Note: the PDK is modified. The flow below ran on IHP SG13G2 with a modified .lib file, in which the cells' delays, pin capacitances and power were randomly rescaled. The results are therefore not those of the original IHP SG13G2. The other PDK files (.lef, .gds, wire RC) are unchanged.

[src/rtl/count_disp_pkg.sv]
// Shared types and constants for the count display scanner.
// No logic; state encoding, segment font and blanking code only.
// Imported by the scanner top and the segment decoder.
package count_disp_pkg;

  // Scan sequence: units lit, gap, tens lit, gap (gap before ON0 is the frame boundary).
  typedef enum logic [1:0] {
    ON0    = 2'd0,
    BLANK0 = 2'd1,
    ON1    = 2'd2,
    BLANK1 = 2'd3
  } disp_state_t;

  // Active-high segment font for digits 0-9, bit order {g,f,e,d,c,b,a}.
  localparam logic [6:0] SEG_CODE [0:9] = '{
    7'b0111111,  // 0
    7'b0000110,  // 1
    7'b1011011,  // 2
    7'b1001111,  // 3
    7'b1100110,  // 4
    7'b1101101,  // 5
    7'b1111101,  // 6
    7'b0000111,  // 7
    7'b1111111,  // 8
    7'b1101111   // 9
  };

  // Active-high "all segments dark".
  localparam logic [6:0] SEG_OFF = 7'b0000000;

  // True for the two states in which a digit is lit.
  function automatic logic is_on_state(input disp_state_t s);
    return (s == ON0) || (s == ON1);
  endfunction

endpackage

[src/rtl/seg7_decode.sv]
// Digit-to-segment decoder, active-high output, with a blank override.
// Purely combinational, zero cycles of latency.
// No flow control; out-of-range digits (10-15) decode dark.
module seg7_decode
  import count_disp_pkg::*;
(
  input  logic [3:0] digit,
  input  logic       blank,
  output logic [6:0] code
);

  // Look up the font unless the caller asks for a dark digit.
  always_comb begin
    code = SEG_OFF;
    if (!blank && (digit <= 4'd9)) begin
      code = SEG_CODE[digit];
    end
  end

endmodule

[src/rtl/count_seg_scanner.sv]
// Shows a 4-bit count as two decimal digits on a multiplexed 2-digit 7-seg display.
// an/seg are registered from the next-state decode: they change on the same edge as the state.
// No backpressure; count_in/hold are sampled only on the frame boundary (BLANK1 -> ON0).
module count_seg_scanner
  import count_disp_pkg::*;
#(
  parameter int REFRESH_DIV    = 50000,
  parameter int BLANK_CYC      = 16,
  parameter int SEG_ACTIVE_LOW = 1,
  parameter int LZ_BLANK       = 1
) (
  input  logic       clk,
  input  logic       clear,
  input  logic [3:0] count_in,
  input  logic       hold,
  output logic [6:0] seg,
  output logic [1:0] an,
  output logic       frame_done
);

  // Phase counter must reach the larger of the two dwell lengths minus one.
  localparam int MAX_DWELL = (REFRESH_DIV > BLANK_CYC) ? REFRESH_DIV : BLANK_CYC;
  localparam int CW        = $clog2(MAX_DWELL);

  localparam logic [CW-1:0] ON_LAST    = CW'(REFRESH_DIV - 1);
  localparam logic [CW-1:0] BLANK_LAST = CW'(BLANK_CYC - 1);

  // Physical "all dark" level on the segment pins.
  localparam logic [6:0] SEG_DARK = (SEG_ACTIVE_LOW != 0) ? ~SEG_OFF : SEG_OFF;

  disp_state_t   state;
  disp_state_t   state_nxt;
  logic [CW-1:0] phase_cnt;
  logic          phase_end;
  logic          boundary;

  logic [3:0]    snapshot;
  logic [3:0]    snap_nxt;
  logic          tens_nxt;
  logic [3:0]    units_nxt;

  logic [3:0]    dec_digit;
  logic          dec_blank;
  logic [6:0]    dec_code;
  logic [1:0]    an_nxt;
  logic [6:0]    seg_nxt;

  // State register and phase counter; the counter restarts on every state change.
  always_ff @(posedge clk or posedge clear) begin
    if (clear) begin
      state     <= BLANK1;
      phase_cnt <= '0;
    end else begin
      state <= state_nxt;
      if (state_nxt != state) begin
        phase_cnt <= '0;
      end else begin
        phase_cnt <= phase_cnt + CW'(1);
      end
    end
  end

  // Next-state: leave each state when its dwell length has elapsed.
  always_comb begin
    phase_end = is_on_state(state) ? (phase_cnt == ON_LAST) : (phase_cnt == BLANK_LAST);
    state_nxt = state;
    case (state)
      ON0:     if (phase_end) state_nxt = BLANK0;
      BLANK0:  if (phase_end) state_nxt = ON1;
      ON1:     if (phase_end) state_nxt = BLANK1;
      BLANK1:  if (phase_end) state_nxt = ON0;
      default: state_nxt = BLANK1;
    endcase
    boundary = (state == BLANK1) && phase_end;
  end

  // Value to be displayed from the next edge on; the units digit lit on the
  // boundary edge must already reflect the freshly captured count.
  always_comb begin
    snap_nxt  = (boundary && !hold) ? count_in : snapshot;
    tens_nxt  = (snap_nxt >= 4'd10);
    units_nxt = tens_nxt ? (snap_nxt - 4'd10) : snap_nxt;
  end

  // Output decode from the next state: which digit to light and what to show on it.
  always_comb begin
    an_nxt    = 2'b11;
    dec_digit = units_nxt;
    dec_blank = 1'b1;
    case (state_nxt)
      ON0: begin
        an_nxt    = 2'b10;
        dec_digit = units_nxt;
        dec_blank = 1'b0;
      end
      ON1: begin
        an_nxt    = 2'b01;
        dec_digit = {3'b000, tens_nxt};
        dec_blank = (LZ_BLANK != 0) && !tens_nxt;
      end
      default: begin
        an_nxt    = 2'b11;
        dec_blank = 1'b1;
      end
    endcase
  end

  seg7_decode u_decode (
    .digit (dec_digit),
    .blank (dec_blank),
    .code  (dec_code)
  );

  // Apply pin polarity after the shared decoder.
  always_comb begin
    seg_nxt = (SEG_ACTIVE_LOW != 0) ? ~dec_code : dec_code;
  end

  // Snapshot and registered display outputs; the frame pulse marks the boundary edge.
  always_ff @(posedge clk or posedge clear) begin
    if (clear) begin
      snapshot   <= 4'd0;
      an         <= 2'b11;
      seg        <= SEG_DARK;
      frame_done <= 1'b0;
    end else begin
      snapshot   <= snap_nxt;
      an         <= an_nxt;
      seg        <= seg_nxt;
      frame_done <= boundary;
    end
  end

endmodule

[config.mk]
export PLATFORM = ihp-sg13g2
export DESIGN_NAME = count_seg_scanner
export DESIGN_NICKNAME = d
export VERILOG_FILES = /design/src/rtl/count_disp_pkg.sv /design/src/rtl/seg7_decode.sv /design/src/rtl/count_seg_scanner.sv
export SDC_FILE = /design/constraint.sdc
export NUM_CORES = 1
export LEC_CHECK = 0
export BUFFER_PORTS_ARGS = -buffer_cell sg13g2_buf_2
export CAP_MARGIN = 40
export CELL_PAD_IN_SITES_DETAIL_PLACEMENT = 0
export CELL_PAD_IN_SITES_GLOBAL_PLACEMENT = 1
export CORE_AREA = 30 30 129 103
export CTS_CLUSTER_DIAMETER = 150
export DETAILED_ROUTE_END_ITERATION = 10
export DIE_AREA = 0 0 159 133
export LIB_FILES = /design/modified/sg13g2_stdcell_typ_1p20V_25C.lib
export PLACE_DENSITY = 0.85
export SYNTH_ARGS = -nofsm -noshare
export SYNTH_HDL_FRONTEND = slang
export SYNTH_SLANG_ARGS = --single-unit
[constraint.sdc]
create_clock -name clk -period 1.3 [get_ports clk]
set_input_delay 0.065 -clock clk [delete_from_list [all_inputs] [get_ports clk]]
set_output_delay 0.065 -clock clk [all_outputs]
set_load 0.01 [all_outputs]
[ihp-sg13g2_excerpts/config.mk]
# Some lines of ihp-sg13g2/config.mk
# A value set with ?= is a default, which the design's own settings replace.
export DONT_USE_CELLS += \
sg13g2_lgcp_1 \
sg13g2_sighold \
sg13g2_slgcp_1 \
sg13g2_dfrbp_2
export MIN_ROUTING_LAYER    ?= Metal2
export MAX_ROUTING_LAYER    ?= Metal5
[ihp-sg13g2_excerpts/tech.lef]
# Some lines of ihp-sg13g2/lef/sg13g2_tech.lef
LAYER Metal2
  TYPE ROUTING ;
  DIRECTION VERTICAL ;
  PITCH 0.48 ;
  WIDTH 0.20 ;
END Metal2
LAYER Metal3
  TYPE ROUTING ;
  DIRECTION HORIZONTAL ;
  PITCH 0.42 ;
  WIDTH 0.20 ;
END Metal3
LAYER Metal4
  TYPE ROUTING ;
  DIRECTION VERTICAL ;
  PITCH 0.48 ;
  WIDTH 0.20 ;
END Metal4
LAYER Metal5
  TYPE ROUTING ;
  DIRECTION HORIZONTAL ;
  PITCH 0.42 ;
  WIDTH 0.20 ;
END Metal5
# Some lines of ihp-sg13g2/lef/sg13g2_stdcell.lef
SITE CoreSite
  CLASS CORE ;
  SIZE 0.48 BY 3.78 ;
END CoreSite
[ihp-sg13g2_excerpts/setRC.tcl]
# Some lines of ihp-sg13g2/setRC.tcl
# kohm/um and pF/um, for estimates until the routed wires are extracted.
set_layer_rc -layer Metal2 -resistance 2.53519E-03 -capacitance 1.69121E-04
set_layer_rc -layer Metal3 -resistance 1.54329E-03 -capacitance 1.82832E-04
set_layer_rc -layer Metal4 -resistance 6.31424E-04 -capacitance 1.66454E-04
set_layer_rc -layer Metal5 -resistance 6.84051E-04 -capacitance 8.57431E-05
set_wire_rc -signal -resistance 2.07259E-03 -capacitance 1.73072E-04
set_wire_rc -clock -resistance 2.48603E-03 -capacitance 1.44812E-04
[ihp-sg13g2_excerpts/modified/cells.lib]
/* modified .lib (not the original values) */
/* An excerpt, not the whole library; the values are the modified ones that the flow read. It holds,
   for a selection of cell families, the type with the most instances after synthesis. It also
   covers part of the worst setup path after layout. Delay tables are given for some arcs of that
   path, cut to the rows and columns near its slews and loads. Where several tables fit an arc's
   edges, the slowest sets its delay; tables that set no delay on this path are left out. Further
   tables are examples, with their first few index points only. Everything else is left out. */
/* /design/modified/sg13g2_stdcell_typ_1p20V_25C.lib (modified) */
library (sg13g2_stdcell_typ_1p20V_25C) {
  delay_model : table_lookup;
  capacitive_load_unit (1,pf);
  leakage_power_unit : "1pW";
  time_unit : "1ns";
  voltage_unit : "1V";
  nom_voltage : 1.2;
  power_lut_template (POWER_7x7ds1) {
    variable_1 : input_transition_time;
    variable_2 : total_output_net_capacitance;
  }
  lu_table_template (TIMING_DELAY_7x7ds1) {
    variable_1 : input_net_transition;
    variable_2 : total_output_net_capacitance;
  }
  power_lut_template (passive_POWER_7x1ds1) {
    variable_1 : input_transition_time;
  }
  cell (sg13g2_a21o_1) {
    area : 12.7008;
    pin (X) {
      direction : "output";
      function : "((A1*A2)+B1)";
      timing () {
        related_pin : "A2";
        timing_sense : positive_unate;
        timing_type : combinational;
        when : "!B1";
        cell_fall (TIMING_DELAY_7x7ds1) {
          index_1 ("0.0186, 0.0966, 0.174");
          index_2 ("0.001, 0.0234");
          values ( \
            "0.0703871, 0.115523", \
            "0.0922628, 0.137859", \
            "0.107487, 0.154047" \
          );
        }
      }
    }
    pin (A1) {
      direction : "input";
      capacitance : 0.00271758;
      rise_capacitance : 0.00270998;
      fall_capacitance : 0.00272519;
    }
    pin (A2) {
      direction : "input";
      capacitance : 0.00280734;
      rise_capacitance : 0.00285139;
      fall_capacitance : 0.00276328;
    }
    pin (B1) {
      direction : "input";
      capacitance : 0.00263163;
      rise_capacitance : 0.00269596;
      fall_capacitance : 0.00256731;
    }
  }
  cell (sg13g2_a221oi_1) {
    area : 14.5152;
    cell_leakage_power : 80.5066;
    pin (Y) {
      direction : "output";
      function : "!((A1*A2)+(B1*B2)+C1)";
      timing () {
        related_pin : "B2";
        timing_sense : negative_unate;
        timing_type : combinational;
        when : "(A1 * !A2 * B1 * !C1)";
        cell_rise (TIMING_DELAY_7x7ds1) {
          index_1 ("0.0186, 0.0966");
          index_2 ("0.001, 0.0234");
          values ( \
            "0.0751352, 0.21483", \
            "0.0953869, 0.236313" \
          );
        }
      }
    }
    pin (A1) {
      direction : "input";
      capacitance : 0.00296655;
      rise_capacitance : 0.00294125;
      fall_capacitance : 0.00299185;
    }
    pin (A2) {
      direction : "input";
      capacitance : 0.00300247;
      rise_capacitance : 0.00305076;
      fall_capacitance : 0.00295419;
    }
    pin (B1) {
      direction : "input";
      capacitance : 0.00292453;
      rise_capacitance : 0.00291621;
      fall_capacitance : 0.00293285;
    }
    pin (B2) {
      direction : "input";
      capacitance : 0.00302059;
      rise_capacitance : 0.00308525;
      fall_capacitance : 0.00295594;
    }
    pin (C1) {
      direction : "input";
      capacitance : 0.0028559;
      rise_capacitance : 0.00293337;
      fall_capacitance : 0.00277843;
    }
  }
  cell (sg13g2_and2_1) {
    area : 9.072;
    cell_leakage_power : 64.6767;
    pin (X) {
      direction : "output";
      function : "(A*B)";
    }
    pin (A) {
      direction : "input";
      capacitance : 0.00231373;
      rise_capacitance : 0.00231538;
      fall_capacitance : 0.00231207;
    }
    pin (B) {
      direction : "input";
      capacitance : 0.00230787;
      rise_capacitance : 0.00235644;
      fall_capacitance : 0.00225929;
    }
  }
  cell (sg13g2_and3_1) {
    area : 12.7008;
    pin (X) {
      direction : "output";
      function : "(A*B*C)";
      timing () {
        related_pin : "A";
        timing_sense : positive_unate;
        timing_type : combinational;
        cell_rise (TIMING_DELAY_7x7ds1) {
          index_1 ("0.0186, 0.0966");
          index_2 ("0.001, 0.0234, 0.039");
          values ( \
            "0.0827084, 0.152267, 0.192713", \
            "0.111964, 0.181993, 0.222703" \
          );
        }
      }
    }
    pin (A) {
      direction : "input";
      capacitance : 0.00230751;
      rise_capacitance : 0.00230103;
      fall_capacitance : 0.00231398;
    }
    pin (B) {
      direction : "input";
      capacitance : 0.00228811;
      rise_capacitance : 0.00232644;
      fall_capacitance : 0.00224978;
    }
    pin (C) {
      direction : "input";
      capacitance : 0.00229546;
      rise_capacitance : 0.00234472;
      fall_capacitance : 0.0022462;
    }
  }
  cell (sg13g2_and4_2) {
    area : 16.3296;
    pin (X) {
      direction : "output";
      function : "(A*B*C*D)";
      timing () {
        related_pin : "D";
        timing_sense : positive_unate;
        timing_type : combinational;
        cell_rise (TIMING_DELAY_7x7ds1) {
          index_1 ("0.0186, 0.0966");
          index_2 ("0.001, 0.0468, 0.078");
          values ( \
            "0.154551, 0.245586, 0.289287", \
            "0.180872, 0.27225, 0.31624" \
          );
        }
      }
    }
    pin (A) {
      direction : "input";
      capacitance : 0.00216004;
      rise_capacitance : 0.0021521;
      fall_capacitance : 0.00216798;
    }
    pin (B) {
      direction : "input";
      capacitance : 0.00226825;
      rise_capacitance : 0.00230387;
      fall_capacitance : 0.00223264;
    }
    pin (C) {
      direction : "input";
      capacitance : 0.00226625;
      rise_capacitance : 0.0023103;
      fall_capacitance : 0.00222221;
    }
    pin (D) {
      direction : "input";
      capacitance : 0.00227236;
      rise_capacitance : 0.00232497;
      fall_capacitance : 0.00221975;
    }
  }
  cell (sg13g2_buf_1) {
    area : 7.2576;
    cell_leakage_power : 91.5631;
    pin (X) {
      direction : "output";
      function : "A";
      timing () {
        related_pin : "A";
        timing_sense : positive_unate;
        timing_type : combinational;
        cell_rise (TIMING_DELAY_7x7ds1) {
          index_1 ("0.0186, 0.0966, 0.174");
          index_2 ("0.001, 0.0234, 0.039");
          values ( \
            "0.0412517, 0.0957114, 0.13188", \
            "0.0688687, 0.123859, 0.160086", \
            "0.086144, 0.141747, 0.177905" \
          );
        }
      }
    }
    pin (A) {
      direction : "input";
      capacitance : 0.00219549;
      rise_capacitance : 0.00222395;
      fall_capacitance : 0.00216703;
    }
  }
  cell (sg13g2_dfrbpq_1) {
    area : 48.9888;
    cell_leakage_power : 250.153;
    pin (Q) {
      direction : "output";
      function : "IQ";
      timing () {
        related_pin : "CLK";
        timing_sense : non_unate;
        timing_type : rising_edge;
        cell_rise (TIMING_DELAY_7x7ds1) {
          index_1 ("0.0186, 0.0966");
          index_2 ("0.001, 0.0234");
          values ( \
            "0.139118, 0.197185", \
            "0.172556, 0.231135" \
          );
        }
      }
    }
    pin (CLK) {
      direction : "input";
      capacitance : 0.00282507;
      rise_capacitance : 0.00302874;
      fall_capacitance : 0.00258746;
      internal_power () {
        rise_power (passive_POWER_7x1ds1) {
          index_1 ("0.0186, 0.0966");
          values ( \
            "0.015576, 0.0150313" \
          );
        }
      }
    }
    pin (D) {
      direction : "input";
      capacitance : 0.00144801;
      rise_capacitance : 0.00143772;
      fall_capacitance : 0.00145831;
    }
    pin (RESET_B) {
      direction : "input";
      capacitance : 0.00518839;
      rise_capacitance : 0.00519852;
      fall_capacitance : 0.00517995;
    }
    ff (IQ,IQN) {
      clear : "RESET_B'";
      clocked_on : "CLK";
      next_state : "D";
    }
  }
  cell (sg13g2_inv_1) {
    area : 5.4432;
    cell_leakage_power : 34.6518;
    pin (Y) {
      direction : "output";
      function : "!(A)";
      timing () {
        related_pin : "A";
        timing_sense : negative_unate;
        timing_type : combinational;
        cell_rise (TIMING_DELAY_7x7ds1) {
          index_1 ("0.0186, 0.0966");
          index_2 ("0.001, 0.0234");
          values ( \
            "0.0170687, 0.0704644", \
            "0.0330617, 0.105725" \
          );
        }
      }
      internal_power () {
        related_pin : "A";
        rise_power (POWER_7x7ds1) {
          index_1 ("0.0186, 0.0966, 0.174");
          index_2 ("0.001, 0.0234");
          values ( \
            "0.00265715, 0.00341693", \
            "0.00265636, 0.00299399", \
            "0.00297745, 0.00289651" \
          );
        }
      }
    }
    pin (A) {
      direction : "input";
      capacitance : 0.00278143;
      rise_capacitance : 0.00283162;
      fall_capacitance : 0.00273124;
    }
  }
  cell (sg13g2_mux2_1) {
    area : 18.144;
    cell_leakage_power : 145.34;
    pin (X) {
      direction : "output";
      function : "(!S*A0)+(S*A1)";
      timing () {
        related_pin : "A0";
        timing_sense : positive_unate;
        timing_type : combinational;
        cell_rise (TIMING_DELAY_7x7ds1) {
          index_1 ("0.0186, 0.0966, 0.174");
          index_2 ("0.001, 0.0234");
          values ( \
            "0.0583219, 0.110455", \
            "0.0845385, 0.136917", \
            "0.102379, 0.155416" \
          );
        }
      }
    }
    pin (A0) {
      direction : "input";
      capacitance : 0.00258591;
      rise_capacitance : 0.0026254;
      fall_capacitance : 0.00254641;
    }
    pin (A1) {
      direction : "input";
      capacitance : 0.00268269;
      rise_capacitance : 0.00272202;
      fall_capacitance : 0.00264336;
    }
    pin (S) {
      direction : "input";
      capacitance : 0.00469679;
      rise_capacitance : 0.00473983;
      fall_capacitance : 0.00465375;
    }
  }
  cell (sg13g2_nand2_1) {
    area : 7.2576;
    cell_leakage_power : 52.8096;
    pin (Y) {
      direction : "output";
      function : "!(A*B)";
    }
    pin (A) {
      direction : "input";
      capacitance : 0.00305909;
      rise_capacitance : 0.0031033;
      fall_capacitance : 0.00301487;
    }
    pin (B) {
      direction : "input";
      capacitance : 0.00315681;
      rise_capacitance : 0.00328179;
      fall_capacitance : 0.00303181;
    }
  }
  cell (sg13g2_nand3_1) {
    area : 9.072;
    pin (Y) {
      direction : "output";
      function : "!(A*B*C)";
      timing () {
        related_pin : "A";
        timing_sense : negative_unate;
        timing_type : combinational;
        cell_fall (TIMING_DELAY_7x7ds1) {
          index_1 ("0.0966, 0.174");
          index_2 ("0.001, 0.0234");
          values ( \
            "0.0735858, 0.230106", \
            "0.0907712, 0.267469" \
          );
        }
      }
    }
    pin (A) {
      direction : "input";
      capacitance : 0.00305256;
      rise_capacitance : 0.00309068;
      fall_capacitance : 0.00301443;
    }
    pin (B) {
      direction : "input";
      capacitance : 0.00319006;
      rise_capacitance : 0.0033018;
      fall_capacitance : 0.00307831;
    }
    pin (C) {
      direction : "input";
      capacitance : 0.00315792;
      rise_capacitance : 0.00328627;
      fall_capacitance : 0.00302958;
    }
  }
  cell (sg13g2_nor2_1) {
    area : 7.2576;
    cell_leakage_power : 51.4126;
    pin (Y) {
      direction : "output";
      function : "!(A+B)";
      timing () {
        related_pin : "A";
        timing_sense : negative_unate;
        timing_type : combinational;
        cell_rise (TIMING_DELAY_7x7ds1) {
          index_1 ("0.0186, 0.0966, 0.174");
          index_2 ("0.001, 0.0234");
          values ( \
            "0.0247493, 0.102021", \
            "0.0387103, 0.120384", \
            "0.0462961, 0.136406" \
          );
        }
      }
    }
    pin (A) {
      direction : "input";
      capacitance : 0.0026758;
      rise_capacitance : 0.00265072;
      fall_capacitance : 0.00270088;
    }
    pin (B) {
      direction : "input";
      capacitance : 0.00256877;
      rise_capacitance : 0.00263364;
      fall_capacitance : 0.0025039;
    }
  }
  cell (sg13g2_o21ai_1) {
    area : 9.072;
    cell_leakage_power : 94.98;
    pin (Y) {
      direction : "output";
      function : "!((A1+A2)*B1)";
      timing () {
        related_pin : "A1";
        timing_sense : negative_unate;
        timing_type : combinational;
        cell_rise (TIMING_DELAY_7x7ds1) {
          index_1 ("0.0186, 0.0966, 0.174");
          index_2 ("0.001, 0.0234");
          values ( \
            "0.062831, 0.210209", \
            "0.0896274, 0.24067", \
            "0.107051, 0.266739" \
          );
        }
      }
    }
    pin (A1) {
      direction : "input";
      capacitance : 0.00310183;
      rise_capacitance : 0.00318705;
      fall_capacitance : 0.00301661;
    }
    pin (A2) {
      direction : "input";
      capacitance : 0.00307335;
      rise_capacitance : 0.00324534;
      fall_capacitance : 0.00290137;
    }
    pin (B1) {
      direction : "input";
      capacitance : 0.00295286;
      rise_capacitance : 0.00303565;
      fall_capacitance : 0.00287007;
    }
  }
  cell (sg13g2_or4_1) {
    area : 14.5152;
    cell_leakage_power : 111.698;
    pin (X) {
      direction : "output";
      function : "(A+B+C+D)";
      timing () {
        related_pin : "A";
        timing_sense : positive_unate;
        timing_type : combinational;
        cell_rise (TIMING_DELAY_7x7ds1) {
          index_1 ("0.0186, 0.0966, 0.174");
          index_2 ("0.001, 0.0234");
          values ( \
            "0.051338, 0.104265", \
            "0.0840788, 0.13689", \
            "0.106703, 0.160453" \
          );
        }
      }
    }
    pin (A) {
      direction : "input";
      capacitance : 0.002769;
      rise_capacitance : 0.00278309;
      fall_capacitance : 0.00275491;
    }
    pin (B) {
      direction : "input";
      capacitance : 0.00267195;
      rise_capacitance : 0.00270951;
      fall_capacitance : 0.0026344;
    }
    pin (C) {
      direction : "input";
      capacitance : 0.0026369;
      rise_capacitance : 0.00269145;
      fall_capacitance : 0.00258236;
    }
    pin (D) {
      direction : "input";
      capacitance : 0.00254905;
      rise_capacitance : 0.00266063;
      fall_capacitance : 0.00243747;
    }
  }
  cell (sg13g2_xnor2_1) {
    area : 14.5152;
    pin (Y) {
      direction : "output";
      function : "!(A^B)";
      timing () {
        related_pin : "A";
        timing_sense : positive_unate;
        timing_type : combinational;
        when : "B";
        cell_fall (TIMING_DELAY_7x7ds1) {
          index_1 ("0.0186, 0.0966, 0.174");
          index_2 ("0.001, 0.0234, 0.039");
          values ( \
            "0.061226, 0.144437, 0.199715", \
            "0.0917912, 0.175177, 0.230583", \
            "0.11195, 0.195746, 0.251092" \
          );
        }
      }
    }
    pin (A) {
      direction : "input";
      capacitance : 0.00483474;
      rise_capacitance : 0.00486328;
      fall_capacitance : 0.0048062;
    }
    pin (B) {
      direction : "input";
      capacitance : 0.00437595;
      rise_capacitance : 0.00439426;
      fall_capacitance : 0.00435763;
    }
  }
  cell (sg13g2_xor2_1) {
    area : 14.5152;
    cell_leakage_power : 182.969;
    pin (X) {
      direction : "output";
      function : "(A^B)";
      internal_power () {
        related_pin : "B";
        rise_power (POWER_7x7ds1) {
          index_1 ("0.0186, 0.0966, 0.174");
          index_2 ("0.001, 0.0234");
          values ( \
            "0.00749577, 0.00705409", \
            "0.00676067, 0.00670211", \
            "0.00659648, 0.00661882" \
          );
        }
      }
    }
    pin (A) {
      direction : "input";
      capacitance : 0.00494093;
      rise_capacitance : 0.00499974;
      fall_capacitance : 0.00488212;
    }
    pin (B) {
      direction : "input";
      capacitance : 0.00441662;
      rise_capacitance : 0.00448642;
      fall_capacitance : 0.00434683;
    }
  }
}
(results with the modified .lib)
# Use of the excerpt's cells after synthesis
[synth_cell_usage]
columns = ["lib_cell", "count", "total_area_um2"]
rows = [
  ["dfrbpq_1", 32, 1567.6],
  ["inv_1", 22, 119.8],
  ["nand2_1", 14, 101.6],
  ["nor2_1", 14, 101.6],
  ["o21ai_1", 13, 117.9],
  ["xor2_1", 10, 145.2],
  ["xnor2_1", 9, 130.6],
  ["nand3_1", 7, 63.5],
  ["a221oi_1", 6, 87.1],
  ["and2_1", 6, 54.4],
  ["mux2_1", 5, 90.7],
  ["buf_1", 4, 29.0],
  ["a21o_1", 3, 38.1],
  ["and3_1", 3, 38.1],
  ["or4_1", 2, 29.0],
  ["and4_2", 1, 16.3],
  ["types not in the excerpt (14)", 40, 426.4],
  ["all cells", 191, 3157.1],
]

# Slew, load and delay along the final worst setup path
# With extracted wires. A load is pins plus wire; the timer also models wire resistance, so a delay can differ from the table's value at that load.
[layout_launch]
kind = "flip-flop to flip-flop"
launch_clock_arrival_ns = 0.1744
[layout_arcs]
columns = ["lib_cell", "arc", "edge_in_out", "input_wire_delay_ns", "input_transition_ns", "output_load_pF", "arc_delay_ns", "out_arrival_ns"]
rows = [
  ["dfrbpq_1", "CLK -> Q", "rise -> rise", 0.0000, 0.0292, 0.0191, 0.1907, 0.3651],
  ["and4_2", "D -> X", "rise -> rise", 0.0001, 0.0758, 0.0162, 0.2040, 0.5691],
  ["and3_1", "A -> X", "rise -> rise", 0.0002, 0.0602, 0.0239, 0.1693, 0.7386],
  ["nand3_1", "A -> Y", "rise -> fall", 0.0003, 0.1003, 0.0159, 0.1789, 0.9178],
  ["a21o_1", "A2 -> X", "fall -> fall", 0.0001, 0.1659, 0.0167, 0.1384, 1.0562],
  ["xnor2_1", "A -> Y", "fall -> fall", 0.0002, 0.0483, 0.0079, 0.0985, 1.1549],
  ["a221oi_1", "B2 -> Y", "fall -> rise", 0.0001, 0.0569, 0.0022, 0.0927, 1.2476],
]
[layout_capture]
arrival_time_ns = 1.2476
required_ns = 1.3600
setup_slack_ns = 0.1123

(results with the modified .lib)
==> impl_table.tex <==
\begin{tabular}{lr}
\hline
Metric & Value \\
\hline
\multicolumn{2}{l}{\textbf{Run status}} \\
\quad Result of the run & complete, no violations \\
\multicolumn{2}{l}{\textbf{STA}} \\
\quad Setup-failing EPs final & 0 \\
\quad Clock Skews & 0.00784 ns \\
\quad Max-fanout violation count & 0 \\
\quad Unrepaired setup endpoints after global routing & no \\
\quad Worst hold margin & 0.0957 ns \\
\quad Maximum operating frequency & 842 MHz \\
\quad Ratio of final minimum period to clock period & 0.914 \\
\quad Count of final max-slew check failures & 0 \\
\quad Normalized max-slew margin & 0.891 \\
\quad Fin worst setup slack & 0.112 ns \\
\quad Final Hold Viols & 0 \\
\quad Setup TNS & 0 ns \\
\quad Shortest clock period the worst path allows after layout & 1.19 ns \\
\quad Worst Tran Pin Value & 0.273 ns \\
\multicolumn{2}{l}{\textbf{CTS}} \\
\quad CTS clk-pin slew, worst paths & 0.04 ns \\
\quad Clock latency on the worst-skew pair & 0.18 ns \\
\quad Setup bufs post-CTS & 0 \\
\quad Bufs on Longest Clock Path & 2 \\
\quad Post-cts gate resize count & 0 \\
\quad Htree depth & 3 \\
\quad Clock tree from TritonCTS & done \\
\quad Root buf cell & buf\_4 \\
\quad Count of hold-fix buffers inserted at cts & 0 \\
\quad TritonCTS Buffers & 9 \\
\quad Number of sinks handled by clock tree synthesis & 32 \\
\multicolumn{2}{l}{\textbf{Worst setup path}} \\
\quad Delay of the slowest cell on the worst path & 0.20 ns \\
\quad Count of buffering cells on the critical path with inverters included & 0 \\
\quad Crit path required time & 1.36 ns \\
\quad Crit-path slowest cell & and4\_2 \\
\quad Worst endpoint data arrival time & 1.25 ns \\
\quad Cell family with most CP delay & simple AND/OR/NAND/NOR gates \\
\quad Kind of capture point of the worst setup path & register \\
\quad Category of the most critical setup path & reg -> reg \\
\quad Crit path launch type & register \\
\quad Cell-by-cell trace of the critical path & and4\_2 > and3\_1 > nand3\_1 > a21o\_1 > xnor2\_1 > a221oi\_1 \\
\quad Max Fanout on Critical Path & 6 \\
\multicolumn{2}{l}{\textbf{Power}} \\
\quad Worst vdd ir & 0.0125 V \\
\quad Leakage component of the power & 0.154 uW \\
\quad Power density relative to cell area & 771 nW/um\^{}2 \\
\multicolumn{2}{l}{\textbf{Cells and area}} \\
\quad Count of nets after finishing & 229 \\
\quad Area growth from synthesis to final layout & 8.85\% \\
\quad Count of inserted antenna diode cells & 0 \\
\quad Layout Utilization & 0.486 \\
\quad Area of all placed cells without fillers & 3440 sq um \\
\quad Layout cell share with drive strength beyond 1 & 0.132 \\
\multicolumn{2}{l}{\textbf{Placement}} \\
\quad Final GP Congestion & 0.488 \\
\quad Area post-placement & 3310 sq um \\
\quad Port bufs & 16 \\
\quad HPWL after detailed placement & 3980 um \\
\quad Pre-CTS setup slack & 0.106 ns \\
\multicolumn{2}{l}{\textbf{Floorplanning}} \\
\quad \# Taps & 0 \\
\quad Site Rows & 19 \\
\quad Overall die width & 159 um \\
\quad IO Pins & 17 \\
\quad Die height & 133 um \\
\quad Initial Util & 0.447 \\
\quad Core Box Area & 7070 sq um \\
\quad Die area & 21100 sq um \\
\multicolumn{2}{l}{\textbf{Synthesis}} \\
\quad Number of synthesized register bits & 32 \\
\quad Top area cells in the synthesized netlist & dfrbpq\_1 (50\%), xor2\_1 (4.6\%), xnor2\_1 (4.1\%), inv\_1 (3.8\%), o21ai\_1 (3.7\%) \\
\quad Combined area of all synthesized cells & 3160 sq um \\
\quad Warning count from the yosys run & 1 \\
\quad Most common cell in the netlist & dfrbpq\_1 \\
\quad Top cells by instance count after synthesis & dfrbpq\_1 (32), inv\_1 (22), nand2\_1 (14), nor2\_1 (14), o21ai\_1 (13) \\
\quad Number of standard cells after synthesis & 191 \\
\quad Nets in the synthesized netlist & 198 \\
\quad Post-synth top flop & dfrbpq\_1 \\
\quad Share of the yosys chip area belonging to registers & 0.497 \\
\quad Post-synth top area share & 0.497 \\
\quad Number of distinct library cell variants in the gate-level netlist after synthesis & 30 \\
\quad Top cell type by total area after synthesis & dfrbpq\_1 \\
\quad Average instance area after synthesis & 16.5 sq um \\
\multicolumn{2}{l}{\textbf{Routing}} \\
\quad Routed vias/inst & 6.24 \\
\quad Average wire length per cell after detail routing & 23.5 um \\
\quad Count of routing violations after the opening detailed-route iteration & 33 \\
\quad Post-detailed-routing wire length & 5160 um \\
\quad Count of antenna-violating nets left after detailed routing & 0 \\
\quad DRC violation count after routing & 0 \\
\quad Number of search-and-repair iterations in the first detailed-routing pass & 4 \\
\quad DR vias & 1372 \\
\multicolumn{2}{l}{\textbf{Global route}} \\
\quad Via count of the first global-routing pass & 1452 \\
\quad Wire length of the first global-routing pass & 8390 um \\
\quad Total overflow reported by the global router & 0 \\
\quad Global router's overall resource usage & 0.0357 \\
\quad Initial antenna violation count & 0 \\
\quad Maximum number of pins on one net before global-route repair & 9 \\
\multicolumn{2}{l}{\textbf{Job}} \\
\quad Number of max-capacitance violations reported & 0 \\
\multicolumn{2}{l}{\textbf{Hold path}} \\
\quad Class of the most critical hold timing path & in -> reg \\
\hline
\end{tabular}
-- per-layer routing --
layer   vias to the layer above  track usage  wire [um]
Metal5                        -            0          0
Metal4                        0            0         88
Metal3                       21       0.0681       2790
Metal2                      617       0.0754       2280
Metal1                      734            -          -
-- final cells by class --
type / count / area, sq um
Clock buffer: 9 / 131
Fill cell: 448 / 3630
Inverter: 23 / 131
Multi-Input combinational cell: 129 / 1380
Sequential cell: 32 / 1570
Timing Repair Buffer: 27 / 225
-- where the power goes --
part | switching [uW] | internal [uW]
clock network | 227 | 415
registers | 9.22 | 1870
logic | 62.2 | 69.9
total | 298 | 2350
-- logic make-up (layout without fill, tap and decap cells) --
group,after synthesis,in the layout,share of synthesized area
flip-flops,32,32,0.497
AO/OA/AOI/OAI,26,26,0.0885
AND/OR/NAND/NOR,79,79,0.233
buffers and inverters,30,59,0.0655
XOR/XNOR,19,19,0.0874
multiplexers,5,5,0.0287
-- flip-flops by register name, summed over array words and instances, names as in the netlist --
| signal | cells |
|---|---|
| seg | 7 |
| phase_cnt | 16 |
| an | 2 |
| frame_done | 1 |
| state | 2 |
| snapshot | 4 |
-- worst reg2reg max path, delay by kind of cell (launching register included) --
family                    cells  stage delay [ns]
DFF                           1             0.19
xor gates and xnor gates      1             0.10
and+or+nand+nor               3             0.55
AOI/OAI and AO/OA             2             0.23
-- cell usage in the layout (no fill, tap or decap), drive strengths merged, types with 3 or more instances in the layout --
cell / Yosys / layout
xor2: 10 / 10
nor2: 14 / 14
inv: 23 / 23
nor4: 4 / 4
a21o: 3 / 3
nand3: 7 / 7
nand4: 8 / 8
a221oi: 6 / 6
nand3b: 3 / 3
nand2: 14 / 14
a21oi: 4 / 4
o21ai: 13 / 13
dfrbpq: 32 / 32
buf: 7 / 36
xnor2: 9 / 9
nor3: 9 / 9
and3: 3 / 3
and2: 7 / 7
nand2b: 4 / 4
mux2: 5 / 5
-- metrics by stage --
| stage | total power [uW] | cells |
|---|---|---|
| finish | 2650 | 220 |
| global route | 2710 | 220 |
| CTS | 2670 | 220 |
| detailed placement | 2020 | 211 |
| global placement | 2020 | 211 |
| floorplan | 1970 | 191 |
-- path summary, 6_finish.rpt --
kind	start	end	slack [ns]	cells past startpoint
max	phase_cnt[0]	seg[3]	0.11	6
min	count_in[3]	snapshot[3]	0.1	2
max reg2reg	phase_cnt[0]	seg[3]	0.11	6
min reg2reg	phase_cnt[12]	phase_cnt[12]	0.25	1
max in group asynchronous	clear	phase_cnt[3]	0.90	3
min in group asynchronous	clear	seg[2]	0.17	2
(Power assumes the default switching activity.)
